==> src/rtl/game_pkg.sv <==
// Shared game-state codes and bus widths for the game sequencer, ball datapath and display.
package game_pkg;

    localparam int STATE_W  = 3;
    localparam int LEVEL_W  = 3;
    localparam int PERIOD_W = 20;

    localparam logic [STATE_W-1:0] ST_IDLE  = 3'd0;
    localparam logic [STATE_W-1:0] ST_LOAD  = 3'd1;
    localparam logic [STATE_W-1:0] ST_SERVE = 3'd2;
    localparam logic [STATE_W-1:0] ST_PLAY  = 3'd3;
    localparam logic [STATE_W-1:0] ST_LOST  = 3'd4;
    localparam logic [STATE_W-1:0] ST_WON   = 3'd5;
    localparam logic [STATE_W-1:0] ST_OVER  = 3'd6;

    typedef enum logic [STATE_W-1:0] {
        S_IDLE  = ST_IDLE,
        S_LOAD  = ST_LOAD,
        S_SERVE = ST_SERVE,
        S_PLAY  = ST_PLAY,
        S_LOST  = ST_LOST,
        S_WON   = ST_WON,
        S_OVER  = ST_OVER
    } state_t;

endpackage

==> src/rtl/game_ctrl_if.sv <==
// Button, datapath-flag and game-status bundle between the sequencer and the ball datapath.
interface game_ctrl_if;
    import game_pkg::*;

    logic                btn_start;
    logic                btn_launch;
    logic                btn_dir;
    logic                dead;
    logic                win;
    logic [STATE_W-1:0]  state;
    logic [LEVEL_W-1:0]  level;
    logic [PERIOD_W-1:0] period;
    logic [2:0]          angle;
    logic [3:0]          lives;
    logic                victory;

    modport master (
        input  btn_start, btn_launch, btn_dir, dead, win,
        output state, level, period, angle, lives, victory
    );

    modport slave (
        output btn_start, btn_launch, btn_dir, dead, win,
        input  state, level, period, angle, lives, victory
    );

endinterface

==> src/rtl/game_ctrl_edge_detect.sv <==
// Registered one-cycle rising-edge pulse; previous value resets high so a button held through reset is ignored.
module edge_detect (
    input  logic clk,
    input  logic rst,
    input  logic din,
    output logic pulse
);

    logic prev;

    always_ff @(posedge clk) begin
        if (!rst) begin
            prev  <= 1'b1;
            pulse <= 1'b0;
        end else begin
            prev  <= din;
            pulse <= din & ~prev;
        end
    end

endmodule

==> src/rtl/game_ctrl.sv <==
// Game sequencer: lives, level progression, pause timing and game over for the ball datapath.
// state | meaning
// IDLE  | waiting for first start press
// LOAD  | one cycle, datapath loads bricks for current level
// SERVE | aiming, dir toggles angle, launch starts ball
// PLAY  | ball running, watch dead/win
// LOST  | pause after a lost ball, life already taken
// WON   | pause after clearing a level
// OVER  | game finished, start begins a new game
module game_ctrl
    import game_pkg::*;
#(
    parameter int LIVES       = 3,
    parameter int MAX_LEVEL   = 2,
    parameter int BASE_PERIOD = 500000,
    parameter int PERIOD_STEP = 100000,
    parameter int MIN_PERIOD  = 100000,
    parameter int HOLD_CYCLES = 50000000
) (
    input  logic        clk,
    input  logic        rst,
    game_ctrl_if.master bus
);

    localparam int TIMER_W = $clog2(HOLD_CYCLES);

    state_t              state_q;
    logic [LEVEL_W-1:0]  level_q;
    logic [PERIOD_W-1:0] period_q;
    logic [2:0]          angle_q;
    logic [3:0]          lives_q;
    logic                victory_q;
    logic [TIMER_W-1:0]  timer_q;
    logic                start_p;
    logic                launch_p;
    logic                dir_p;
    logic                hold_done;

    // Signed 24-bit difference so a level past the floor clamps instead of wrapping.
    function automatic logic [PERIOD_W-1:0] calc_period(input logic [LEVEL_W-1:0] lvl);
        logic signed [23:0] diff;
        diff = 24'(BASE_PERIOD) - 24'(PERIOD_STEP * int'(lvl));
        if (diff < $signed(24'(MIN_PERIOD)))
            return PERIOD_W'(MIN_PERIOD);
        return PERIOD_W'(diff);
    endfunction

    edge_detect u_start  (.clk(clk), .rst(rst), .din(bus.btn_start),  .pulse(start_p));
    edge_detect u_launch (.clk(clk), .rst(rst), .din(bus.btn_launch), .pulse(launch_p));
    edge_detect u_dir    (.clk(clk), .rst(rst), .din(bus.btn_dir),    .pulse(dir_p));

    assign hold_done = (timer_q == TIMER_W'(HOLD_CYCLES - 1));

    always_ff @(posedge clk) begin
        if (!rst) begin
            state_q   <= S_IDLE;
            level_q   <= '0;
            period_q  <= PERIOD_W'(BASE_PERIOD);
            angle_q   <= '0;
            lives_q   <= 4'(LIVES);
            victory_q <= 1'b0;
            timer_q   <= '0;
        end else begin
            case (state_q)
                S_IDLE: begin
                    if (start_p)
                        state_q <= S_LOAD;
                end
                S_LOAD: begin
                    state_q <= S_SERVE;
                end
                S_SERVE: begin
                    if (launch_p)
                        state_q <= S_PLAY;
                    else if (dir_p)
                        angle_q <= (angle_q == 3'd0) ? 3'd1 : 3'd0;
                end
                S_PLAY: begin
                    if (bus.win) begin
                        state_q <= S_WON;
                        timer_q <= '0;
                    end else if (bus.dead) begin
                        state_q <= S_LOST;
                        timer_q <= '0;
                        lives_q <= (lives_q == 4'd0) ? 4'd0 : lives_q - 4'd1;
                    end
                end
                S_LOST: begin
                    if (hold_done) begin
                        if (lives_q == 4'd0) begin
                            state_q   <= S_OVER;
                            victory_q <= 1'b0;
                        end else begin
                            state_q <= S_SERVE;
                        end
                    end else begin
                        timer_q <= timer_q + TIMER_W'(1);
                    end
                end
                S_WON: begin
                    if (hold_done) begin
                        if (level_q == LEVEL_W'(MAX_LEVEL)) begin
                            state_q   <= S_OVER;
                            victory_q <= 1'b1;
                        end else begin
                            state_q  <= S_LOAD;
                            level_q  <= level_q + 3'd1;
                            period_q <= calc_period(level_q + 3'd1);
                        end
                    end else begin
                        timer_q <= timer_q + TIMER_W'(1);
                    end
                end
                S_OVER: begin
                    if (start_p) begin
                        state_q   <= S_LOAD;
                        level_q   <= '0;
                        lives_q   <= 4'(LIVES);
                        victory_q <= 1'b0;
                        period_q  <= PERIOD_W'(BASE_PERIOD);
                        angle_q   <= '0;
                    end
                end
                default: begin
                    state_q <= S_IDLE;
                end
            endcase
        end
    end

    assign bus.state   = state_q;
    assign bus.level   = level_q;
    assign bus.period  = period_q;
    assign bus.angle   = angle_q;
    assign bus.lives   = lives_q;
    assign bus.victory = victory_q;

endmodule

==> src/flat_wrapper.sv <==
// flat-port wrapper written by rule: the top's interface ports become plain ports
module game_ctrl_flat import game_pkg::*;
#(
    parameter int LIVES       = 3,
    parameter int MAX_LEVEL   = 2,
    parameter int BASE_PERIOD = 500000,
    parameter int PERIOD_STEP = 100000,
    parameter int MIN_PERIOD  = 100000,
    parameter int HOLD_CYCLES = 50000000
)
  (clk, rst, bus_btn_start, bus_btn_launch, bus_btn_dir, bus_dead, bus_win, bus_state, bus_level, bus_period, bus_angle, bus_lives, bus_victory);
  game_ctrl_if bus_i ();
  input  logic clk;
  input  logic rst;
  input wire logic [$bits(bus_i.btn_start)-1:0] bus_btn_start;
  input wire logic [$bits(bus_i.btn_launch)-1:0] bus_btn_launch;
  input wire logic [$bits(bus_i.btn_dir)-1:0] bus_btn_dir;
  input wire logic [$bits(bus_i.dead)-1:0] bus_dead;
  input wire logic [$bits(bus_i.win)-1:0] bus_win;
  output wire logic [$bits(bus_i.state)-1:0] bus_state;
  output wire logic [$bits(bus_i.level)-1:0] bus_level;
  output wire logic [$bits(bus_i.period)-1:0] bus_period;
  output wire logic [$bits(bus_i.angle)-1:0] bus_angle;
  output wire logic [$bits(bus_i.lives)-1:0] bus_lives;
  output wire logic [$bits(bus_i.victory)-1:0] bus_victory;
  assign bus_i.btn_start = bus_btn_start;
  assign bus_i.btn_launch = bus_btn_launch;
  assign bus_i.btn_dir = bus_btn_dir;
  assign bus_i.dead = bus_dead;
  assign bus_i.win = bus_win;
  assign bus_state = bus_i.state;
  assign bus_level = bus_i.level;
  assign bus_period = bus_i.period;
  assign bus_angle = bus_i.angle;
  assign bus_lives = bus_i.lives;
  assign bus_victory = bus_i.victory;
  game_ctrl #(.LIVES(LIVES), .MAX_LEVEL(MAX_LEVEL), .BASE_PERIOD(BASE_PERIOD), .PERIOD_STEP(PERIOD_STEP), .MIN_PERIOD(MIN_PERIOD), .HOLD_CYCLES(HOLD_CYCLES)) u_core (.clk(clk), .rst(rst), .bus(bus_i));
endmodule
==> config.mk <==
export PLATFORM = asap7
export DESIGN_NAME = game_ctrl_flat
export DESIGN_NICKNAME = d
export VERILOG_FILES = /design/src/rtl/game_pkg.sv /design/src/rtl/game_ctrl_if.sv /design/src/rtl/game_ctrl_edge_detect.sv /design/src/rtl/game_ctrl.sv /design/src/flat_wrapper.sv
export SDC_FILE = /design/constraint.sdc
export NUM_CORES = 1
export LEC_CHECK = 0
export ABC_AREA = 1
export BUFFER_PORTS_ARGS = -buffer_cell BUFx4_ASAP7_75t_R
export CORE_MARGIN = 1.2
export CORE_UTILIZATION = 30
export CORNER = BC
export CTS_CLUSTER_SIZE = 12
export DETAILED_ROUTE_END_ITERATION = 10
export SYNTH_ARGS = -nofsm -noshare
export SYNTH_HDL_FRONTEND = slang
export SYNTH_SLANG_ARGS = --single-unit
export TNS_END_PERCENT = 50
==> constraint.sdc <==
# times in ps, capacitances in fF
create_clock -name clk -period 330 [get_ports clk]
set_input_delay 16.5 -clock clk [delete_from_list [all_inputs] [get_ports clk]]
set_output_delay 16.5 -clock clk [all_outputs]
set_load 10 [all_outputs]
### After elaboration in Yosys (flattened, before gate mapping)

Index checks and enable logic that the tools add are counted.

| storage, ports and cells | value |
|---|---|
| output and inout bits | 34 |
| flip-flop bits (word level) | 66 |
| input bits | 7 |
| logic and storage cells | 106 |

| operators by class | value |
|---|---|
| multiply operators | 1 |
| bitwise operators | 6 |
| equality and inequality tests | 22 |
| muxes and demuxes | 43 |
| add/sub/neg operators | 4 |
| reductions and logical operators | 16 |
| magnitude comparators | 1 |

Operators with widths:

| operator | count |
|---|---|
| 2-to-1 mux 20 bit | 5 |
| 2-to-1 mux 26 bit | 3 |
| case mux 26 bit (2 select lines) | 1 |
| case mux 20 bit (2 select lines) | 1 |
| 2-to-1 mux 3 bit | 13 |
| adder 26 x 1 -> 26 bit, second input constant | 1 |
| == test 26 bit, second input constant | 1 |
| < comparator 24 x 18 -> 1 bit, second input constant | 1 |
| subtractor 20 x 24 -> 24 bit, first input constant | 1 |
| case mux 3 bit (6 select lines) | 1 |
| 2-to-1 mux 4 bit | 4 |
| inequality test 2 bit, second input constant | 8 |
| multiplier 12 x 3 -> 15 bit, first input constant | 1 |
| case mux 3 bit (2 select lines) | 2 |
| AND reduction 4 bit | 3 |
| 2-to-1 mux 1 bit | 11 |
| inequality test 2 x 1 -> 1 bit, second input constant | 5 |
| == test 3 x 2 -> 1 bit, second input constant | 3 |
| == test 3 bit, second input constant | 3 |
| case mux 4 bit (2 select lines) | 1 |
| nonzero test 2 bit | 4 |
| zero test 3 bit | 2 |
| AND reduction 6 bit | 1 |
| AND reduction 5 bit | 1 |
| 11 further kinds | 16 |

### Longest topological paths before layout

Gate-level depths: netlist (run 1).

| logic depth | value |
|---|---|
| word-level depth | 13 |
| gate-level depth with buffers | 11 |
| mapped depth without buffers | 10 |

### Cells and area by module

A second synthesis (run 1) with hierarchy kept.

| unflattened totals | value |
|---|---|
| cells, all modules | 528 |
| area, all modules | 63.015 sq um |

By module, submodules not included:

| module | cells an instance | seq. area each (sq um) | times used | area each (sq um) |
|---|---|---|---|---|
| game_ctrl | 507 | 14.288 | 1 | 60.040 |
| edge_detect | 7 | 0.583 | 3 | 0.991 |

### Least setup slack after synthesis (run 1)

Ideal clock, no wire load.

| path | value |
|---|---|
| path kind | register to register |
| start | register u_core.level_q[1], in the netlist u_core.bus.level[1] |
| end | register u_core.period_q[13], in the netlist u_core.bus.period[13] |
| clock period less this slack | 236.9 ps |
| setup time | 15.2 ps |
| data arrival time | 221.7 ps |
| path buffers | 1 |
| stages on the path, launching flop included | 9 |
| path slack | 93.1 ps |
| required time | 314.8 ps |
| cell sequence | DFFHQNx1 INVx1 AND3x1 OR2x2 NAND2x2 NAND3x1 BUFx3 NAND2x1 NAND2x1 |

| on the way | value |
|---|---|
| longest elaborated chain between the ends | 13 |
| elaborated cells on any way between the ends | 16 |
| those cells by class | add/sub (2); mul (1); order compare (1); eq/ne (2); mux (9); reduce/logical (1) |

Ends and longest elaborated chain:

| element | RTL line | RTL |
|---|---|---|
| start, declared | game_ctrl.sv:28 | `logic [LEVEL_W-1:0] level_q;` |
| start signal, assigned | game_ctrl.sv:107 | `level_q <= level_q + 3'd1;` |
| adder 3 x 1 -> 3 bit | game_ctrl.sv:108 | `period_q <= calc_period(level_q + 3'd1);` |
| multiplier 12 x 3 -> 15 bit | game_ctrl.sv:42 | `diff = 24'(BASE_PERIOD) - 24'(PERIOD_STEP * int'(lvl));` |
| subtractor 20 x 24 -> 24 bit | game_ctrl.sv:42 |  |
| < comparator 24 x 18 -> 1 bit | game_ctrl.sv:43 | `if (diff < $signed(24'(MIN_PERIOD)))` |
| 2-to-1 mux 1 bit | game_ctrl.sv:43 |  |
| 2-to-1 mux 1 bit | game_ctrl.sv:102 | `if (level_q == LEVEL_W'(MAX_LEVEL)) begin` |
| 2-to-1 mux 1 bit | game_ctrl.sv:101 | `if (hold_done) begin` |
| 2-to-1 mux 1 bit | game_ctrl.sv:64 | `case (state_q)` |
| 2-to-1 mux 1 bit | game_ctrl.sv:55 | `if (!rst) begin` |
| 2-to-1 mux 20 bit | game_ctrl.sv:45 | `return PERIOD_W'(diff);` |
| 2-to-1 mux 20 bit | game_ctrl.sv:102 |  |
| 2-to-1 mux 20 bit | game_ctrl.sv:101 |  |
| case mux 20 bit (2 select lines) | game_ctrl.sv:64 |  |
| end signal, assigned | game_ctrl.sv:58 | `period_q <= PERIOD_W'(BASE_PERIOD);` |
| end signal, assigned | game_ctrl.sv:108 |  |
| end signal, assigned | game_ctrl.sv:120 | `period_q <= PERIOD_W'(BASE_PERIOD);` |
| end, declared | game_ctrl.sv:29 | `logic [PERIOD_W-1:0] period_q;` |

Several ways; a longest one is shown, not always the timed one. The select of a mux whose other input is x is not followed.
A chain may end at the register's enable or synchronous reset.

### Worst setup path in the final report (run 1)

| path | value |
|---|---|
| start | register u_core.state_q[1], in the netlist u_core.bus.state[1] |
| end | register u_core.timer_q[20] |

| on the way | value |
|---|---|
| longest elaborated chain between the ends | 4 |
| elaborated cells on any way between the ends | 9 |
| those cells by class | eq/ne (5); mux (1); reduce/logical (3) |

Ends and longest elaborated chain:

| element | RTL line | RTL |
|---|---|---|
| start, declared | game_ctrl.sv:27 | `state_t state_q;` |
| start signal, assigned | game_ctrl.sv:56 | `state_q <= S_IDLE;` |
| start signal, assigned | game_ctrl.sv:67 | `state_q <= S_LOAD;` |
| start signal, assigned | game_ctrl.sv:70 | `state_q <= S_SERVE;` |
| == test 3 bit, on equally long branches | -- |  |
| OR reduction 2 bit (no source line) | -- |  |
| inequality test 2 bit (no source line) or nonzero test 2 bit (tied branches) | -- |  |
| AND reduction 3 bit (no source line) | -- |  |
| end signal, assigned | game_ctrl.sv:97 | `timer_q <= timer_q + TIMER_W'(1);` |
| end signal, assigned | game_ctrl.sv:111 | `timer_q <= timer_q + TIMER_W'(1);` |
| end, declared | game_ctrl.sv:33 | `logic [TIMER_W-1:0] timer_q;` |

Several ways; a longest one is shown, not always the timed one.

==> metrics, run 1 <==
outcome completed; number of top-level pins 41; Filler Cell Count 1012; P_sw 154 uW; # H-tree levels 2; final setup TNS 0 ps; post-cts sizing count 0; Port Buffers 31; Critical Path RT 374 ps; M4 routed WL 63 microns; gr ovfl total 0; Post-Syn Area 61.9 sq um; Seq/Total Area, Yosys 25.9%; fmax 3870 MHz; Sequential Power Share 52.8%; diodes inserted 0; Post-CTS Setup Bufs 0; Switching Fraction 31.3%; clock share of power 30.2%; M3 routed WL 601 microns; fin crit share 78.4%; worst-path fanout max 18; fraction of layout cells with a size suffix above 1 19.6%; final hold violations 0; CTS tree built; leakage power 0.0428 uW; Post-DRT Antenna Nets 0; Unique masters post-synth 33; drt total wl 1200 microns; pwr dens 7260 nW/um^2; clk sinks 55; DR vias 4121; Max clock buf depth 2; drt first pass iters 4; Synth Instances 529; fin util 33.9%; clk root buf BUFx4; Area Overhead vs Synth 9.94%; worst-path cell chain INVx4 > NAND2x2 > NOR2x2 > NAND2x2 > OAI21x1 > BUFx6f > NAND2x1 > AOI21x1; drt drc 0; Nets 571; min-delay worst type in -> reg; CTS Buf Count 5; Reg clk slew, reported paths 24 ps; Clk Latency, worst-skew pair 48 ps; CP most frequent cell NAND2x2; top_reg_cell synth DFFHQNx1; hold-fix buffers at CTS 12; routed length per instance 1.79 microns; crit path DAT 303 ps; Synth Area per Inst 0.117 sq um; routed vias/inst 6.16; HPWL Detailed 940 microns; vias in the first global route 4013; synth warn 1; maximum VDD drop 2.71 mV; WL M2 508 microns; 1st-iter DRT viols 46; #FFs+latches synth 55; fin. max-slew vios 0; CP max stage cell DFFHQNx1; Final Setup Violations 0; first-pass GRT wire length 1960 microns; critical path launch point type flop; Rel. slew slack 58.9%; Initial Utilization 30.8%; max cap viols 0; Setup Skew 3.88 ps; largest net degree at the start of global routing 29; Die X-Extent 16.8 microns; Tmin final 259 ps; gr usage total 5.30%; Synth async-reset ratio 0%; Die Area 281 sq um; Chip Height 16.8 microns; core area 201 sq um; RSZ-0062 raised after global routing false; Tightest Pin Transition 131 ps; FP Rows 52; placer congestion estimate 0.559; WS Path Type reg -> reg; CP peak stage delay 55 ps; cell-internal power 340 uW; crit end category flop; Gate power share 16.9%
[layout by cell type (no fill, tap or decap), types with 7 or more instances in the layout]
cell type and count:
AOI21x1 57, INVx1 66, XOR2x2 7, DFFHQNx1 55
NAND2x1 106, NAND2x2 14, OAI21x1 27, NAND3x1 25
BUFx4 36, NOR3x1 7, AND2x2 8, TIELOx1 9
NOR2x1 64, AND3x1 13, BUFx2 12, AO21x1 13
[path summary, 6_finish.rpt]
kind                             from                     to  slack [ps]  cells after the start
setup reg to reg  u_core.bus.state[1]     u_core.timer_q[20]          71                      8
hold / removal                    rst  u_core.bus.period[15]          12                      4
hold reg to reg   u_core.bus.lives[3]    u_core.bus.lives[3]          40                      1
setup / recovery  u_core.bus.state[1]     u_core.timer_q[20]          71                      8
[flip-flops by register name (all words and copies together) (netlist names)]
signal                 cells
u_core.bus.period         11
u_core.bus.state           3
u_core.bus.angle           1
u_core.u_launch.pulse      1
u_core.u_start.prev        1
u_core.u_start.pulse       1
u_core.timer_q            26
u_core.u_dir.pulse         1
u_core.bus.victory         1
u_core.bus.lives           4
u_core.u_dir.prev          1
u_core.bus.level           3
u_core.u_launch.prev       1
[metrics by stage]
stage | hold slack, ps | area [sq um] | total power, uW | setup slack, ps | cells
floorplan | 16.5 | 62.3 | 346 | 93.1 | 537
global placement | 32.5 | 66.3 | 352 | 75.0 | 649
detailed placement | 32.8 | 66.3 | 353 | 70.0 | 649
CTS | 11.1 | 68.1 | 500 | 74.0 | 669
global route | 9.94 | 68.1 | 510 | 61.8 | 669
finish | 12.4 | 68.1 | 494 | 71.3 | 669
[cell families after synthesis]
group | after synthesis | share of synthesized area (%)
AO/OA/AOI/OAI | 104 | 19.0
other | 1 | 0.0707
AND/OR/NAND/NOR | 260 | 43.2
flip-flops | 55 | 25.9
XOR/XNOR | 8 | 2.07
buffers and inverters | 101 | 9.82
[power by group through the flow]
| stage | Clock [uW] | Combinational (uW) | Sequential, uW |
|---|---|---|---|
| finish | 149 | 83.7 | 261 |
| global route | 161 | 87.2 | 262 |
| CTS | 154 | 84.1 | 261 |
| detailed placement | 0 | 81.2 | 272 |
| global placement | 0 | 81.0 | 271 |
| floorplan | 0 | 77.8 | 268 |
[cell usage after synthesis, types with 7 or more instances]
cell        n  area share (%)
NAND2x1   106              15
OAI21x1    27             5.1
INVx1      67             4.7
XOR2x2      7             1.8
AOI21x1    57              11
NOR3x1      7             1.8
NAND2x2    14             3.3
BUFx2      17             2.0
NOR2x1     64             9.0
AO21x1     13             1.8
AND3x1     13             1.8
NAND3x1    25             6.5
AND2x2      8             1.1
DFFHQNx1   55              26
[layout make-up]
class | count | area (sq um) | area share, %
tie cells | 9 | 0.394 | 0.578
multi-input cells | 372 | 39.7 | 58.4
well taps | 104 | 3.03 | 4.46
clock buffers | 6 | 0.744 | 1.09
flip-flops and latches | 55 | 16.0 | 23.6
inverters | 74 | 3.48 | 5.12
clock inverters | 2 | 0.175 | 0.257
repair buffers | 47 | 4.45 | 6.53
[per-layer routing]
metal	track usage, %	vias to the layer above	share of wire, %
M7	0	-	0
M6	0	0	0
M5	1.06	0	1.8
M4	1.46	25	5.3
M3	11.0	143	50
M2	12.0	2236	42
M1	-	1717	-
[critical path: cells and delay by family, from the launching register on]
| kind | cells | cell delay [ps] |
|---|---|---|
| AND/OR/NAND/NOR | 4 | 99 |
| flip-flops | 1 | 55 |
| buffers and inverters | 2 | 47 |
| AO/OA/AOI/OAI | 2 | 44 |
Power figures use the tool's default switching activity.
==> run 2, diff against run 1 <==
- ABC_AREA: 1 -> 0
- clock period: 330 -> 260 ps (I/O delays scaled with it)
==> run 2 against run 1 <==
- global-route usage shrank 0.22 points
- cell count down 27%
- via count shrank 22%
==> metrics, run 2 <==
FP Rows 44 (-15%); 1st-iter DRT viols 65 (+41%); Critical R2R Launch u_core.timer_q[2]; fraction of layout cells with a size suffix above 1 37.2% (+18 points); crit path DAT 284 ps (-18 ps); placer congestion estimate 0.547 (-2.1%); HPWL Detailed 649 microns (-31%); CTS tree built; Tightest Pin Transition 74.3 ps (-57.1 ps); number of top-level pins 41 (unchanged); Filler Cell Count 716 (-29%); final setup TNS 0 ps (unchanged); hold_sp rst; Yosys top cell by area DFFHQNx1; Rel. slew slack 76.8% (+18 points); Hold Slack 1.59 ps (-10.8 ps); largest net degree at the start of global routing 39 (+34%); drt drc 0 (unchanged); vias in the first global route 3040 (-24%); top cells by area, synth DFFHQNx1 37%, OAI21x1 6.4%, OA211x2 5.4%, AND2x2 4.4%, BUFx2 4.0%; worst setup path startpoint u_core.timer_q[2]; Tmin final 252 ps (-6.30 ps); Initial Utilization 30.5% (-0.32 points); WS Path Type reg -> reg; share of the synthesized area in the top cell type 36.9% (+11 points); max cap viols 0 (unchanged); pwr dens 13800 nW/um^2 (+90%); drt first pass iters 4 (unchanged); Final Setup Violations 0 (unchanged); synth warn 1 (unchanged); outcome completed; max FFs per register 26 (unchanged); Synth Area per Inst 0.124 sq um (+5.7%); core area 142 sq um (-29%); diodes inserted 0 (unchanged); Clk Latency, worst-skew pair 45 ps (-2 ps); crit end category flop; Synth async-reset ratio 0% (unchanged); most frequent cell after synthesis DFFHQNx1; Die X-Extent 14.4 microns (-14%); Area Overhead vs Synth 16.4%; # H-tree levels 2 (unchanged); Reg clk slew, reported paths 23 ps (about the same); placed inst area 49.5 sq um (-25%); fmax 3960 MHz (+2.5%); first-pass GRT wire length 1400 microns (-28%); clk root buf BUFx4; gr usage total 5.08% (-0.22 points); Final Cell Area 50.6 sq um (-26%); Biggest register u_core.timer_q; Port Buffers 31 (unchanged); Power Total 699 uW (+42%); top_reg_cell synth DFFHQNx1; clk sinks 55 (unchanged); Critical Path RT 292 ps (-82 ps); leakage power 0.0350 uW (-18%); critical path launch point type flop; worst-path fanout max 14 (-4); fin crit share 97.1% (+19 points); Post-Syn Area 43.4 sq um (-30%); Setup Skew 3.75 ps (-0.127 ps); Post-DRT Antenna Nets 0 (unchanged); commonest non-fill, non-tap cell in the layout DFFHQNx1; Post-CTS Setup Bufs 0 (unchanged); min-delay worst type in -> reg; final hold violations 0 (unchanged); drt total wl 872 microns (-27%); routed length per instance 1.79 microns (+0.36%); Synth Instances 351 (-34%); CTS Buf Count 5 (unchanged); Seq/Total Area, Yosys 36.9% (+11 points); most frequent cells in the layout 55 x DFFHQNx1, 39 x INVx1, 36 x BUFx4; fin. max-slew vios 0 (unchanged); Commonest cells post-synth 55 x DFFHQNx1, 39 x INVx1, 24 x BUFx2, 24 x OAI21x1, 22 x AND2x2; gr ovfl total 0 (unchanged); Chip Height 14.4 microns (-14%); maximum VDD drop 3.06 mV (+13%); DR vias 3232 (-22%); Die Area 208 sq um (-26%); Nets 405 (-29%); routed vias/inst 6.65 (+8.0%); #FFs+latches synth 55 (unchanged); Max clock buf depth 2 (unchanged); Unique masters post-synth 37 (+12%); RSZ-0062 raised after global routing false
[run 2: cell count changes after synthesis, moves of 7 or more]
cell | previous run | this run
NAND2x1 | 106 | 17
AOI21x1 | 57 | 5
NOR2x1 | 64 | 13
INVx1 | 67 | 39
NAND3x1 | 25 | 2
OA211x2 | 1 | 20
OR3x1 | 2 | 18
AND2x2 | 8 | 22
NAND2x2 | 14 | 1
OA21x2 | 5 | 17
BUFx2 | 17 | 24
[run 2: stage by stage]
stage | setup WS, ps | utilization, % | instances
after global routing | 2.96 | 35.5 | 486
after detailed placement | 14.3 | 34.7 | 473
after global placement | 16.9 | 34.7 | 473
final | 7.57 | 35.5 | 486
after floorplan | 7.91 | - | 359
after CTS | 9.23 | 35.5 | 486
[run 2: layout make-up]
type,instances,area [sq um],share of cell area (%)
Clock buffer,6,0.583,1.15
Clock inverter,1,0.0729,0.144
Timing Repair Buffer,59,5.64,11.2
Tap cell,88,2.57,5.07
Sequential cell,55,16.0,31.7
Multi-Input combinational cell,229,23.6,46.6
Inverter,39,1.71,3.37
Tie cell,9,0.394,0.778
[run 2: where the power goes]
group | switching, uW | leakage [uW] | internal, uW
registers | 4.78 | 0.00865 | 329
clock network | 101 | 0.000473 | 53.8
logic | 130 | 0.0258 | 80.9
total | 236 | 0.0350 | 463
[run 2: cell families (layout without fill, tap and decap cells)]
group	after synthesis	in the layout	share of synthesized area, %
other	1	9	0.101
DFF	55	55	36.9
buffers and inverters	66	105	8.69
and+or+nand+nor	130	130	28.3
AOI/OAI and AO/OA	97	97	25.3
xor gates and xnor gates	2	2	0.739
[run 2: worst max-delay path, stage by stage, from the launching register on]
cell,delay [ps]
DFFHQNx1,47
OR4x2,37
OR4x2,35
OR3x1,42
OA22x2,37
AO32x1,30
NAND2x1,8
[run 2: routing by layer]
metal  part of all wire (%)  GRT usage, %  vias up  routed length (microns)
M7                        0             0        -                        0
M6                        0             0        0                        0
M5                      2.8          1.49        0                       24
M4                      5.8          1.52       27                       51
M3                       47          9.89      122                      413
M2                       44          11.8     1778                      382
M1                        -             -     1305                        -
[run 2: what timing repair did]
action / 4_1_cts / 5_1_grt
hold endpoints to repair: 6 / 0
hold buffers: 6 / 0
gates resized for setup: 0 / 0
[run 2: worst paths after layout]
kind                                               to  slack [ps]  depth (start not counted)
worst max-delay path            u_core.bus.period[16]           8                          6
worst min-delay path            u_core.bus.period[15]           2                          2
worst max register to register  u_core.bus.period[16]           8                          6
worst min register to register  u_core.u_launch.pulse          32                          1
==> run 3, diff against run 2 <==
- ABC_AREA: 0 -> default
- REMOVE_ABC_BUFFERS: default -> 1
==> run 3 against run 2 <==
- die area is the same
- via count grew 1.1%
- utilization grew 0.14 points
- non-clock buffer count is the same
- register-to-register slack gained 6 ps
- critical path type unchanged
==> metrics, run 3 (synthesis results as in run 2) <==
outcome completed; number of top-level pins 41 (unchanged); placed cells 472 (-0.21%); drt first pass iters 4 (unchanged); grt peak-use layer M2; maximum VDD drop 4.13 mV (+35%); Post-DRT Antenna Nets 0 (unchanged); Final Setup Violations 0 (unchanged); cell-internal power 491 uW (+6.0%); Clk Latency, worst-skew pair 47 ps (about the same); clock share of power 25.3% (+3.1 points); gr usage total 5.19% (+0.11 points); Sequential Power Share 45.7% (-2.0 points); pwr dens 14400 nW/um^2 (+4.0%); clk sinks 55 (unchanged); # H-tree levels 2 (unchanged); GRT M2 Usage 11.8% (-0.021 points); Tightest Pin Transition 67.9 ps (-6.36 ps); fin util 35.7% (+0.14 points); Area Overhead vs Synth 16.9%; Setup Skew 4.65 ps (+0.893 ps); Gate power share 29.0% (-1.1 points); WS Path Type reg -> reg; core area 142 sq um (unchanged); fraction of layout cells with a size suffix above 1 37.4% (+0.25 points); clk root buf BUFx4; routed vias/inst 6.73 (+1.1%); CTS Buf Count 5 (unchanged); fin crit share 94.7% (-2.4 points); CP delay by family, top simple AND/OR/NAND/NOR gates; Hold Slack 4.27 ps (+2.68 ps); Die Area 208 sq um (unchanged); CP max stage cell DFFHQNx1; GR Layer Usage M3 10.3% (+0.41 points); min-delay worst type in -> reg; final setup TNS 0 ps (unchanged); Rel. slew slack 78.8% (+2.0 points); drt total wl 880 microns (+0.92%); most frequent cells in the layout 55 x DFFHQNx1, 39 x INVx1, 36 x BUFx4; crit path DAT 278 ps (-6 ps); max FFs per register 26 (unchanged); drt drc 0 (unchanged); FP Rows 44 (unchanged); routed length per instance 1.81 microns (+0.92%); Post-CTS Setup Bufs 0 (unchanged); worst-path cell chain OR4x2 > OR4x2 > OR3x2 > OA22x2 > AO32x1 > NAND2x1; Chip Height 14.4 microns (unchanged); CP peak stage delay 48 ps (+2 ps); CP most frequent cell OR4x2; worst setup path startpoint u_core.timer_q[1]; crit end category flop; Biggest register u_core.timer_q; Nets 405 (unchanged); RSZ-0062 raised after global routing false; DR vias 3269 (+1.1%); vias in the first global route 3063 (+0.76%); first-pass GRT wire length 1450 microns (+3.0%); Max clock buf depth 2 (unchanged); CP bufs+invs 0 (unchanged); commonest non-fill, non-tap cell in the layout DFFHQNx1; largest net degree at the start of global routing 39 (unchanged); diodes inserted 0 (unchanged); leakage power 0.0351 uW (+0.46%); non-filler cells, final 486 (unchanged); Critical R2R Launch u_core.timer_q[1]; fin. max-slew vios 0 (unchanged); max cap viols 0 (unchanged); CTS tree built; fmax 4060 MHz (+2.5%); placer congestion estimate 0.578 (+5.7%); Die X-Extent 14.4 microns (unchanged); Switching Fraction 32.8% (-0.98 points); gr ovfl total 0 (unchanged); Initial Utilization 30.5% (unchanged); critical path launch point type flop; M4 usage 1.47% (-0.056 points); final hold violations 0 (unchanged); 1st-iter DRT viols 146 (+120%); hold_sp bus_btn_start; Port Buffers 31 (unchanged); worst-path fanout max 14 (unchanged); P_sw 239 uW (+1.4%); Tmin final 246 ps (-6.16 ps); Critical Path RT 292 ps (about the same); Reg clk slew, reported paths 26 ps (+3 ps); HPWL Detailed 653 microns (+0.63%)
==> run 3: cell types whose count changed in the layout (fill, tap and decap cells not counted), sizes merged <==
| cell | delta |
|---|---|
| INV | -1 |
| BUF | +1 |
==> run 3: per-stage QoR <==
stage,cell area [sq um],setup WS [ps],power (uW)
floorplan,41.7,2.57,505
global placement,49.4,16.5,555
detailed placement,49.4,12.1,555
CTS,50.8,7.60,733
global route,50.8,7.30,749
finish,50.8,13.7,730
==> run 3: layout make-up <==
| class | count | area [sq um] |
|---|---|---|
| fillers | 659 | 91.6 |
| multi-input cells | 229 | 23.6 |
| flip-flops and latches | 55 | 16.0 |
| repair buffers | 59 | 5.63 |
| well taps | 88 | 2.57 |
| inverters | 39 | 1.71 |
| clock buffers | 7 | 0.860 |
| tie cells | 9 | 0.394 |
==> run 3: worst register-to-register path, stage delays in order, from the launching register on <==
cell,delay [ps]
DFFHQNx1,48
OR4x2,38
OR4x2,35
OR3x2,37
OA22x2,35
AO32x1,32
NAND2x1,8
==> run 3: power groups by stage <==
| stage | logic [uW] | registers (uW) | clock network [uW] |
|---|---|---|---|
| after floorplan | 144 | 361 | 0 |
| after global placement | 208 | 347 | 0 |
| after detailed placement | 208 | 347 | 0 |
| after CTS | 211 | 334 | 188 |
| after global routing | 220 | 334 | 195 |
| final | 212 | 334 | 185 |
==> run 3: final timing paths <==
kind,to,slack [ps],cells after the start
min reg2reg,u_core.u_dir.pulse,33,1
max,u_core.bus.period[16],14,6
min,u_core.u_start.pulse,4,4
max reg2reg,u_core.bus.period[16],14,6
==> run 3: what timing repair did <==
| item | in CTS | in global routing |
|---|---|---|
| hold endpoints to repair | 14 | 0 |
| gates resized for setup | 0 | 1 |
| setup endpoints to repair | 0 | 1 |
| hold buffers | 7 | 0 |
==> run 3: layer usage <==
layer	part of all wire, %	wire [microns]
M2	41	365
M3	49	428
M4	6.0	53
M5	3.6	32
M6	0	0
M7	0	0
